==> src/rtl/free_list_pkg.sv <==
// Shared rename/commit constants used by the physical-register free list.
// Holds the architectural register count and the default tag/queue widths.
package rv32i_types;

    localparam int NUM_ARCH_REGS        = 32;
    localparam int PHYS_TAG_BITS        = 6;
    localparam int FREE_LIST_DEPTH_BITS = 5;

    // True when the set bits of m form one run starting at bit 0 (0000, 0001, 0011, ...).
    function automatic logic mask_contiguous(input logic [3:0] m);
        return (m & (m + 4'd1)) == 4'd0;
    endfunction

endpackage

==> src/rtl/free_list.sv <==
// Circular free list of physical register tags: rename pops from head, commit pushes at tail.
// Flush makes every storage entry free again by moving head onto the new tail.
module free_list
    import rv32i_types::*;
#(
    parameter int PR_BITS       = PHYS_TAG_BITS,
    parameter int FL_DEPTH_BITS = FREE_LIST_DEPTH_BITS,
    parameter int NSIZE         = 1
) (
    input  logic                            clk,
    input  logic                            rst,
    input  logic [NSIZE-1:0]                enqueue,
    input  logic [NSIZE-1:0][PR_BITS-1:0]   din,
    input  logic [NSIZE-1:0]                dequeue,
    output logic [NSIZE-1:0][PR_BITS-1:0]   dout,
    input  logic                            flush,
    output logic [FL_DEPTH_BITS:0]          elemcount,
    output logic [FL_DEPTH_BITS:0]          freespace
);

    localparam int                DEPTH   = 1 << FL_DEPTH_BITS;
    localparam int                PTR_W   = FL_DEPTH_BITS + 1;
    localparam logic [PTR_W-1:0]  DEPTH_P = PTR_W'(DEPTH);
    localparam logic [PTR_W-1:0]  ONE_P   = PTR_W'(1);

    logic [PTR_W-1:0]          head_q, head_d;
    logic [PTR_W-1:0]          tail_q, tail_d;
    logic [PR_BITS-1:0]        mem_q [DEPTH];
    logic [PR_BITS-1:0]        mem_d [DEPTH];
    logic [NSIZE-1:0]          enq_ok;
    logic [PTR_W-1:0]          enq_cnt;
    logic [PTR_W-1:0]          deq_cnt;
    logic [FL_DEPTH_BITS-1:0]  widx [NSIZE];

    assign elemcount = tail_q - head_q;
    assign freespace = DEPTH_P - elemcount;

    genvar gi;
    generate
        for (gi = 0; gi < NSIZE; gi++) begin : g_port
            logic [PTR_W-1:0] rptr;
            logic [PTR_W-1:0] wptr;
            assign rptr     = head_q + PTR_W'(gi);
            assign wptr     = tail_q + PTR_W'(gi);
            assign widx[gi] = wptr[FL_DEPTH_BITS-1:0];
            assign dout[gi] = mem_q[rptr[FL_DEPTH_BITS-1:0]];
        end
    endgenerate

    // Grants use start-of-cycle counts, so a tag pushed this cycle cannot be popped until next cycle.
    always_comb begin
        enq_ok  = '0;
        enq_cnt = '0;
        deq_cnt = '0;
        for (int i = 0; i < NSIZE; i++) begin
            if (enqueue[i] && (PTR_W'(i) < freespace)) begin
                enq_ok[i] = 1'b1;
                enq_cnt   = enq_cnt + ONE_P;
            end
            if (dequeue[i] && !flush && (PTR_W'(i) < elemcount)) begin
                deq_cnt = deq_cnt + ONE_P;
            end
        end
    end

    always_comb begin
        mem_d = mem_q;
        for (int i = 0; i < NSIZE; i++) begin
            if (enq_ok[i]) begin
                mem_d[widx[i]] = din[i];
            end
        end
    end

    always_comb begin
        tail_d = tail_q + enq_cnt;
        if (flush) begin
            head_d = {~tail_d[PTR_W-1], tail_d[PTR_W-2:0]};
        end else begin
            head_d = head_q + deq_cnt;
        end
    end

    always_ff @(posedge clk or posedge rst) begin
        if (rst) begin
            head_q <= '0;
            tail_q <= DEPTH_P;
            for (int k = 0; k < DEPTH; k++) begin
                mem_q[k] <= PR_BITS'(NUM_ARCH_REGS + k);
            end
        end else begin
            head_q <= head_d;
            tail_q <= tail_d;
            mem_q  <= mem_d;
        end
    end

`ifndef SYNTHESIS
    // Overflow only warns: the excess pushes are dropped by design and recovery continues.
    always_ff @(posedge clk) begin
        if (!rst) begin
            assert (mask_contiguous(4'(enqueue)))
                else $error("free_list: enqueue mask is not contiguous from bit 0");
            assert (mask_contiguous(4'(dequeue)))
                else $error("free_list: dequeue mask is not contiguous from bit 0");
            assert (PTR_W'($countones(enqueue)) <= freespace)
                else $warning("free_list: enqueue exceeds freespace, excess pushes dropped");
        end
    end
`endif

endmodule

==> config.mk <==
export PLATFORM = ihp-sg13g2
export DESIGN_NAME = free_list
export DESIGN_NICKNAME = d
export VERILOG_FILES = /design/src/rtl/free_list_pkg.sv /design/src/rtl/free_list.sv
export SDC_FILE = /design/constraint.sdc
export NUM_CORES = 1
export LEC_CHECK = 0
export BUFFER_PORTS_ARGS = -buffer_cell sg13g2_buf_4
export CORE_AREA = 22 22 243 158
export CTS_BUF_LIST = sg13g2_buf_8
export CTS_CLUSTER_DIAMETER = 200
export DETAILED_ROUTE_END_ITERATION = 10
export DIE_AREA = 0 0 265 180
export GPL_ROUTABILITY_DRIVEN = 0
export HOLD_SLACK_MARGIN = 0.12
export PLACE_DENSITY = 0.84
export REMOVE_ABC_BUFFERS = 1
export SLEW_MARGIN = 20
export SYNTH_ARGS = -nofsm -noshare
export SYNTH_HDL_FRONTEND = slang
export SYNTH_SLANG_ARGS = --single-unit
export TNS_END_PERCENT = 30
==> constraint.sdc <==
create_clock -name clk -period 15.8 [get_ports clk]
set_input_delay 4.74 -clock clk [delete_from_list [all_inputs] [get_ports clk]]
set_output_delay 4.74 -clock clk [all_outputs]
set_load 0.03 [all_outputs]
Yosys cells after proc, flatten, opt, wreduce, memory -nomap -nowiden
Cells that the tools add are included.
Word-level totals
  register bits after elaboration: 204
  input port bits: 11
  output and inout bits: 18
  word-level logic and storage cells: 61
Cells by class
  add/subtract/negate cells: 4
  order comparisons: 5
  muxes and demuxes: 10
  bitwise operators: 3
  reductions and logical operators: 5
Operator list (count)
  $bwmux W192: 1
  $bmux W6 S5: 1
  $demux W6 S5: 1
  $mux W6: 4
  $add A6 B6 Y6: 2
  $ge A6 B6 Y1 const B: 2
  $lt A1 B6 Y1 const A: 2
  $not A5 Y6: 2
  $lt A6 B1 Y1 const B: 1
  $sub A6 B6 Y6: 1
  $sub A6 B6 Y6 const A: 1
  $logic_and A1 B1 Y1: 4
  $mux W1: 3
  $logic_not A1 Y1: 1
  $not A1 Y1: 1

Depth between registers and ports, before layout
Gate-level depths: netlist of the first run.
  word-level depth: 8
  gate-level depth with buffers: 13
  gate-level depth less buffers: 9

Worst setup path before layout of the first run
Ideal clock, no wire load.
  kind: register -> output
  start point: register head_q[0]
  end point: output port dout[1] in the netlist's numbering
  arrival time: 1.643 ns
  data required time: 11.060 ns
  path slack: 9.417 ns
  stages on the path, launching flop included: 7
  path buffers: 3
  cell sequence: dfrbpq_1 > buf_4 > buf_1 > buf_1 > mux4_1 > mux4_1 > o21ai_1
RTL lines
  start, declared: line free_list.sv:26  | logic [PTR_W-1:0] head_q, head_d;
  start signal, assigned: line free_list.sv:86  | head_q <= '0;
  start signal, assigned: line free_list.sv:92  | head_q <= head_d;
  end, declared: line free_list.sv:15  | output logic [NSIZE-1:0][PR_BITS-1:0] dout,

Worst setup path after layout of the first run
  start point: register head_q[0]
  end point: output port freespace[5]
Between the ends
  longest elaborated chain between the ends: 2
RTL lines
  $sub A6 B6 Y6: line free_list.sv:35  | assign elemcount = tail_q - head_q;
  $sub A6 B6 Y6: line free_list.sv:36  | assign freespace = DEPTH_P - elemcount;
  end, declared: line free_list.sv:18  | output logic [FL_DEPTH_BITS:0] freespace
No other way between the ends.

==> impl_results.md, run 1 <==
* Outcome: completed
* Synth warnings at 1
* Setup_tns at 0 ps
* Tcrit/Tclk final at 44.8%
* Multi-input gate area at roughly 0.0076 mm²
* Gr usage total at 10.1%
* Share of layout cells above drive strength 1 at 13.1%
* PnR worst setup slack at 8720 ps
* Hold endpoint: mem_q[30]
* Sequential fraction of the synthesis area at 53.1%
* Max-fanout violation count at 0
* Slowest CP cell: a21oi_1
* Site row count at 35
* TritonCTS clock tree: done
* Cells after synthesis at 883
* Final Critical Period at 7080 ps
* CTS Buffer Depth at 3
* H-tree depth at 2
* Max-Cap Viols at 0
* Netlist cell types at 34
* VDD IR max at between 1 and 1.5 mV
* Fin. max-slew vios at 0
* CTS Buf Count at 31
* IO Port Bufs at 28
* Remaining DRCs at 0
* Die height at 180 µm
* Cell with the most instances after synthesis: dfrbpq_1
* Dominant cells by area after synthesis: dfrbpq_1, mux4_1, mux2_1
* # fillers at 1278
* Sequential Area at 0.00999 mm²
* Router iterations before antenna repair at 4
* Via count at 7022
* Metal2 wire length at 16800 µm
* Core area at about 0.029 mm²
* Max_slew headroom at 74.8%
* CTS Root Cell: buf_8
* Nets at 985
* Worst-case clock skew at ~13 ps
* First-pass GRT wire length at 55700 µm
* Hold Path Class: reg -> reg
* RSZ-0062 raised after global routing: false
* Antenna Cells at 0
* CP startpoint kind: flop
* Crit path cell chain: buf_1, inv_2, nand2_1, nand4_1, a21oi_1, xnor2_1, buf_4
* Hold Crit Start: mem_q[30]
* Max incr delay on CP at 450 ps
* Synthesis-to-finish area growth at 5.23%
* Clock transition at the registers of the reported paths at 30 ps
* CTS resizes at 0
* Setup crit end kind: output pin
* Routed wl Metal4 at between 600 and 700 µm
* Critical path arrival at between 2000 and 2500 ps
* Mean Syn Cell Area at 21.3 µm²
* Starting Density at about 64%
* Yosys top cell by area: dfrbpq_1
* Commonest register cell after synthesis: dfrbpq_1
* Post-synth top area share at 53.1%
* Largest net degree at the start of global routing at 9
* Clock sinks at 204
* DIE AREA at 0.0477 mm²
* Syn Std Cell Area at 0.0188 mm²
* Number of antenna-violating nets in the routed design at 0
* Worst r2r src: head_q[0]
* DIE WIDTH at 265 µm
* Final setup viols at 0
* Worst Hold Depth at 2
* Critical path required time at 11060 ps
* FF-to-FF setup slack at 12870 ps
* Critical Path Fanout Max at 8
* R2R Path End: mem_q[111]
* Initial DRC Count at 349
* Slew @ Worst Pin at 632 ps
* Routed Wire Length at 37000 µm
* Power Density at around 110 mW/mm²
* Hpwl dp at 28500 µm
* Antenna violations before repair at 0
* Leakage at 724 nW
* Setup Buffers After CTS at 0
* Metal3 routed WL at 19600 µm
* Final Power at 2.20 mW
* Latest clock arrival within the worst-skew pair at between 200 and 300 ps
* Vias per cell at between 7 and 8
* CP Class: reg -> out
* Vias in the first global route at approximately 7500
* Gr ovfl total at 0
* Number of hold buffers added after CTS at 0
* Wire length per cell at 38.0 µm
* Crit path buf inv count at 3
* Boundary pin count at 29
* Post-synthesis sequential element count at 204
* Tap Count at 0
* FMAX at 141 MHz
* Final Hold Vio Count at 0
* Worst slack at placement at 9070 ps
* Post-synth top cells: dfrbpq_1, o21ai_1, mux2_1
* R2R depth at 12
* CP top delay family: buffers and inverters
==> worst max-delay path by stage <==
stage / slack [ps] / to / depth (start not counted) / startpoint
after detailed placement: 9070 / dout[5] / 9 / head_q[2]
after global placement: 9120 / dout[5] / 9 / head_q[2]
after CTS: 8760 / dout[5] / 9 / head_q[2]
final: 8720 / freespace[5] / 7 / head_q[0]
after global routing: 8620 / freespace[5] / 7 / head_q[0]
after floorplan: 7390 / head_q[0] / 1 / rst
==> per-stage QoR <==
step | cells | util (%) | area (µm²) | hold WS [ps]
after global placement | 941 | 65.0 | 19000 | 271
after global routing | 975 | 67.7 | 19800 | 293
after detailed placement | 941 | 65.0 | 19000 | 275
final | 975 | 67.7 | 19800 | 286
after floorplan | 804 | - | 17800 | 261
after CTS | 975 | 67.7 | 19800 | 285
==> layout by cell type (no fill, tap or decap), drive strengths merged <==
cell,n
nor2,24
xnor2,17
nor3,16
or3,2
inv,39
nand3b,1
and2,12
xor2,8
a21oi,26
nand3,8
nand4,5
nand2b,12
a221oi,2
nor4,1
nor2b,2
o21ai,144
buf,170
mux2,92
or2,2
nand2,134
a21o,2
mux4,52
dfrbpq,204
==> cells by family (layout without fill, tap and decap cells) <==
| kind of cell | Yosys count | after routing | synth area share (%) |
|---|---|---|---|
| muxes | 144 | 144 | 19.4 |
| xor gates and xnor gates | 25 | 25 | 1.93 |
| and+or+nand+nor | 219 | 219 | 10.4 |
| buffers and inverters | 117 | 209 | 6.49 |
| AOI/OAI and AO/OA | 174 | 174 | 8.58 |
| DFF | 204 | 204 | 53.1 |
==> worst min-delay path: stages (launching register included) <==
cell,delay (ps)
dfrbpq_1,180
nand2_1,40
o21ai_1,40
==> power breakdown <==
part	switching [mW]	total (mW)	internal (mW)
clock	0.130	0.285	0.154
sequential	0.0958	1.10	1.00
combinational	0.426	0.819	0.393
total	0.652	2.20	1.55
==> metal layers <==
layer / track usage (%) / part of all wire [%]
Metal2: 20.9 / 45
Metal3: 19.5 / 53
Metal4: 0 / 1.7
Metal5: 0 / 0
==> layout make-up <==
class                      count  area share, %
clock buffer                  33           3.93
sequential                   204           50.5
multi-input combinational    562           38.4
timing repair buffer         137           6.05
inverter                      38           1.10
clock inverter                 1         0.0550
==> flip-flops by register name (all words and copies together), names as in the netlist <==
name	count
mem_q	192
head_q	6
tail_q	6
No activity file was read; power rests on OpenSTA's default activity.
==> run 2, diff against run 1 <==
--- a/config.mk
+++ b/config.mk
@@ -6,14 +6,14 @@
 export NUM_CORES = 1
 export LEC_CHECK = 0
 export BUFFER_PORTS_ARGS = -buffer_cell sg13g2_buf_4
-export CORE_AREA = 22 22 243 158
+export CORE_AREA = 22 22 247 160
 export CTS_BUF_LIST = sg13g2_buf_8
 export CTS_CLUSTER_DIAMETER = 200
 export DETAILED_ROUTE_END_ITERATION = 10
-export DIE_AREA = 0 0 265 180
+export DIE_AREA = 0 0 269 182
 export GPL_ROUTABILITY_DRIVEN = 0
 export HOLD_SLACK_MARGIN = 0.12
-export PLACE_DENSITY = 0.84
+export PLACE_DENSITY = 0.81
 export REMOVE_ABC_BUFFERS = 1
 export SLEW_MARGIN = 20
 export SYNTH_ARGS = -nofsm -noshare
==> constraint.sdc (replaced) <==
create_clock -name clk -period 6.6 [get_ports clk]
set_input_delay 1.98 -clock clk [delete_from_list [all_inputs] [get_ports clk]]
set_output_delay 1.98 -clock clk [all_outputs]
set_load 0.03 [all_outputs]
==> impl_results.md, run 2 (synthesis results as in run 1) <==
* Power Density at 265 mW/mm² (was 111 mW/mm²)
* Max-Cap Viols at 0 (unchanged)
* Max_slew headroom at 79.1% (was 74.8%)
* CP Class: reg -> out (unchanged)
* Site row count at 36 (was 35)
* Largest regs: mem_q: 192 flops, head_q: 6 flops, tail_q: 6 flops (unchanged)
* Routed Wire Length at 35900 µm (was 37000 µm)
* RSZ-0062 raised after global routing: false (unchanged)
* Clock transition at the registers of the reported paths at 40 ps (was 30 ps)
* Critical path arrival at 2270 ps (was 2340 ps)
* Hold Path Class: reg -> reg (unchanged)
* Antenna Cells at 0 (unchanged)
* Latest clock arrival within the worst-skew pair at 270 ps (about the same)
* Nets at 984 (was 985)
* Commonest non-fill, non-tap cell in the layout: dfrbpq_1 (unchanged)
* # fillers at 1392 (was 1278)
* Wire length per cell at 36.8 µm (was 38.0 µm)
* Final Hold Vio Count at 0 (unchanged)
* Final cell count without fillers at 974 (was 975)
* Boundary pin count at 29 (unchanged)
* Leakage at 810 nW (was 724 nW)
* Max-fanout violation count at 0 (unchanged)
* Number of hold buffers added after CTS at 0 (unchanged)
* Final Power at 5.23 mW (was 2.20 mW)
* TritonCTS clock tree: done (unchanged)
* Remaining DRCs at 0 (unchanged)
* Gr usage total at 9.57% (was 10.1%)
* Setup crit end kind: output pin (unchanged)
* Inst Count DP at 940 (was 941)
* Hpwl dp at 27400 µm (was 28500 µm)
* VDD IR max at 3.97 mV (was 1.32 mV)
* Router iterations before antenna repair at 4 (unchanged)
* Tcrit/Tclk final at about 64%
* Slew @ Worst Pin at 524 ps (was 632 ps)
* Metal2 wire length at 16200 µm (was 16800 µm)
* Outcome: completed (unchanged)
* Max FFs per register at 192 (unchanged)
* Initial DRC Count at 352 (was 349)
* Core area at 0.0306 mm² (was 0.0292 mm²)
* Number of antenna-violating nets in the routed design at 0 (unchanged)
* Final Critical Period at 4250 ps
* Synthesis-to-finish area growth at 5.19% (was 5.23%)
* Routed wl Metal4 at 930 µm (was 646 µm)
* FMAX at 235 MHz
* IO Port Bufs at 28 (unchanged)
* Metal3 routed WL at 18500 µm (was 19600 µm)
* CTS Buffer Depth at 3 (unchanged)
* Gr ovfl total at 0 (unchanged)
* H-tree depth at 2 (unchanged)
* Via count at 6868 (was 7022)
* Fin. max-slew vios at 0 (unchanged)
* Vias per cell at 7.05 (was 7.20)
* Setup_tns at 0 ps (unchanged)
* Final setup viols at 0 (unchanged)
* Tap Count at 0 (unchanged)
* Share of layout cells above drive strength 1 at 13.1% (about the same)
* Critical path required time at 4620 ps (was 11060 ps)
* Starting Density at 61.5% (was 64.4%)
* Setup Buffers After CTS at 0 (unchanged)
* Most flop-heavy register: mem_q (unchanged)
* Clock sinks at 204 (unchanged)
* Most frequent cells in the layout: dfrbpq_1, o21ai_1, buf_1 (unchanged)
* DIE WIDTH at 269 µm (was 265 µm)
* Antenna violations before repair at 0 (unchanged)
* Die height at 182 µm (was 180 µm)
* CTS Root Cell: buf_8 (unchanged)
* Critical Path Fanout Max at 8 (unchanged)
* Worst-case clock skew at 15.8 ps (was 13.2 ps)
* First-pass GRT wire length at 54200 µm (was 55700 µm)
* CTS Buf Count at 31 (unchanged)
* Largest net degree at the start of global routing at 9 (unchanged)
* CP startpoint kind: flop (unchanged)
* CTS resizes at 0 (unchanged)
* Vias in the first global route at 7269 (was 7549)
* DIE AREA at 0.0490 mm² (was 0.0477 mm²)
==> run 2: area by class of cell <==
type	instances	area, µm²	area share [%]
Timing Repair Buffer	136	1190	6.02
Inverter	38	218	1.10
Clock inverter	1	10.9	0.0550
Multi-Input combinational cell	562	7590	38.4
Sequential cell	204	9990	50.5
Clock buffer	33	778	3.94
==> run 2: stage by stage <==
step / util, % / hold WS, ps / worst slack (ps) / cell area (µm²)
CTS: 64.7 / 283 / 2350 / 19800
floorplan: - / 261 / 955 / 17800
global route: 64.7 / 294 / 2230 / 19800
finish: 64.7 / 282 / 2350 / 19800
global placement: 62.1 / 271 / 2680 / 19000
detailed placement: 62.1 / 274 / 2650 / 19000
==> run 2: path summary, 6_finish.rpt <==
| kind | start | end | cells after the start | slack (ps) |
|---|---|---|---|---|
| setup / recovery | head_q[2] | dout[3] | 7 | 2350 |
| hold / removal | mem_q[90] | mem_q[90] | 2 | 280 |
| setup reg to reg | head_q[0] | mem_q[65] | 13 | 3690 |
| hold reg to reg | mem_q[90] | mem_q[90] | 2 | 280 |
| max in group asynchronous | rst | mem_q[2] | 8 | 3190 |
| min in group asynchronous | rst | mem_q[105] | 2 | 2040 |
==> run 2: critical path, stage by stage (launching register included) <==
cell and delay (ps):
dfrbpq_1 310, buf_1 270, buf_1 260, buf_1 260, mux4_1 320, mux4_1 200
o21ai_1 200, buf_4 190
==> run 2: per-layer routing <==
layer   vias to the layer above  track usage (%)  part of all wire, %
Metal5                        -                0                 0.52
Metal2                     3275             20.5                   45
Metal3                      115             17.9                   52
Metal4                        9           0.0711                  2.6
Metal1                     3469                -                    -
==> run 2: report_power, final <==
part | internal (mW) | total (mW) | switching [mW]
clock network | 0.370 | 0.678 | 0.308
logic | 0.940 | 1.95 | 1.01
registers | 2.39 | 2.61 | 0.215
total | 3.70 | 5.23 | 1.53
==> run 3, diff against run 2 <==
==> constraint.sdc (replaced) <==
create_clock -name clk -period 4.45 [get_ports clk]
set_input_delay 1.335 -clock clk [delete_from_list [all_inputs] [get_ports clk]]
set_output_delay 1.335 -clock clk [all_outputs]
set_load 0.03 [all_outputs]
==> impl_results.md, run 3 (synthesis results as in run 1) <==
* Die height at 182 µm (unchanged)
* CTS Root Cell: buf_8 (unchanged)
* Number of hold buffers added after CTS at 0 (unchanged)
* TritonCTS clock tree: done (unchanged)
* Area after detailed placement at 0.0190 mm² (about the same)
* Site row count at 36 (unchanged)
* Final setup viols at 0 (unchanged)
* Vias in the first global route at 7506 (was 7269)
* Final Hold Vio Count at 0 (unchanged)
* FF-to-FF setup slack at 1570 ps (was 3690 ps)
* Fin Hold WS at 283 ps (was 282 ps)
* First-pass GRT wire length at 55600 µm (was 54200 µm)
* Clock sinks at 204 (unchanged)
* Most frequent cells in the layout: dfrbpq_1, o21ai_1, buf_1 (unchanged)
* Remaining DRCs at 0 (unchanged)
* Power Density at 394 mW/mm² (was 265 mW/mm²)
* Share of layout cells above drive strength 1 at 13.1% (about the same)
* CTS resizes at 0 (unchanged)
* Clock transition at the registers of the reported paths at 30 ps (was 40 ps)
* Nets at 986 (was 984)
* Final Critical Period at 3470 ps
* Setup Buffers After CTS at 0 (unchanged)
* Critical path required time at 3120 ps (was 4620 ps)
* Setup crit end kind: output pin (unchanged)
* Critical path arrival at 2130 ps (was 2270 ps)
* Largest regs: mem_q: 192 flops, head_q: 6 flops, tail_q: 6 flops (unchanged)
* H-tree depth at 2 (unchanged)
* VDD IR max at 8.16 mV (was 3.97 mV)
* Hold Path Class: reg -> reg (unchanged)
* Initial DRC Count at 313 (was 352)
* Latest clock arrival within the worst-skew pair at 270 ps (about the same)
* Number of antenna-violating nets in the routed design at 0 (unchanged)
* Gr ovfl total at 0 (unchanged)
* Vias per cell at 7.09 (was 7.05)
* Critical Path Fanout Max at 8 (unchanged)
* Tap Count at 0 (unchanged)
* Routed wl Metal4 at 497 µm (was 930 µm)
* RSZ-0062 raised after global routing: false (unchanged)
* IO Port Bufs at 28 (unchanged)
* Max_slew headroom at 77.0% (was 79.1%)
* FMAX at 288 MHz
* Antenna violations before repair at 0 (unchanged)
* Leakage at 810 nW (about the same)
* Commonest non-fill, non-tap cell in the layout: dfrbpq_1 (unchanged)
* Router iterations before antenna repair at 4 (unchanged)
* Final Power at 7.80 mW (was 5.23 mW)
* Setup_tns at 0 ps (unchanged)
* Via count at 6921 (was 6868)
* DIE WIDTH at 269 µm (unchanged)
* Metal2 wire length at 17000 µm (was 16200 µm)
* Most flop-heavy register: mem_q (unchanged)
* CP Class: reg -> out (unchanged)
* Slew @ Worst Pin at 577 ps (was 524 ps)
* Hpwl dp at 27700 µm (was 27400 µm)
* DIE AREA at 0.0490 mm² (unchanged)
* Fin. max-slew vios at 0 (unchanged)
* Max-fanout violation count at 0 (unchanged)
* Max-Cap Viols at 0 (unchanged)
* Metal3 routed WL at 18800 µm (was 18500 µm)
* Antenna Cells at 0 (unchanged)
* Wire length per cell at 37.2 µm (was 36.8 µm)
* Post-route cell area at 0.0198 mm² (about the same)
* CTS Buf Count at 31 (unchanged)
* Outcome: completed (unchanged)
* Starting Density at 61.5% (unchanged)
* Boundary pin count at 29 (unchanged)
* Largest net degree at the start of global routing at 9 (unchanged)
* Max FFs per register at 192 (unchanged)
* Worst-case clock skew at 10.3 ps (was 15.8 ps)
* Synthesis-to-finish area growth at 5.27% (was 5.19%)
* CTS Buffer Depth at 3 (unchanged)
* Core area at 0.0306 mm² (unchanged)
* Tcrit/Tclk final at between 70% and 80%
* CP startpoint kind: flop (unchanged)
* Gr usage total at 9.73% (was 9.57%)
* Routed Wire Length at 36300 µm (was 35900 µm)
run 3: final cells by class:
class	count	area, µm²
clock buffers	33	778
clock inverters	1	10.9
fillers	1384	10800
inverters	38	218
multi-input cells	562	7590
flip-flops and latches	204	9990
repair buffers	138	1200
run 3: worst max-delay path: stages (launching register included):
cell and delay [ps]:
dfrbpq_1 200, buf_1 220, buf_1 190, buf_1 330, mux4_1 320, mux4_1 210, o21ai_1 210, buf_4 190
run 3: worst paths after layout:
kind | startpoint | endpoint | cells after the start
max | head_q[0] | dout[1] | 7
min | mem_q[107] | mem_q[107] | 2
max reg2reg | head_q[1] | mem_q[166] | 10
min reg2reg | mem_q[107] | mem_q[107] | 2
max in group asynchronous | rst | mem_q[73] | 6
min in group asynchronous | rst | mem_q[141] | 2
run 3: metal layers:
metal,share of wire (%),global-route usage (%),up-vias
Metal2,47,21.0,3344
Metal5,0.011,0,-
Metal4,1.4,0,2
Metal1,-,-,3467
Metal3,52,18.1,108
run 3: where the power goes:
group / internal, mW / switching (mW) / total, mW
registers: 3.55 / 0.335 / 3.88
clock network: 0.548 / 0.453 / 1.00
logic: 1.40 / 1.52 / 2.91
run 3: metrics by stage:
stage	std cells	util [%]	setup WS [ps]
floorplan	804	-	-550
global placement	942	62.2	1330
detailed placement	942	62.2	1320
CTS	976	64.8	1010
global route	976	64.8	891
finish	976	64.8	983
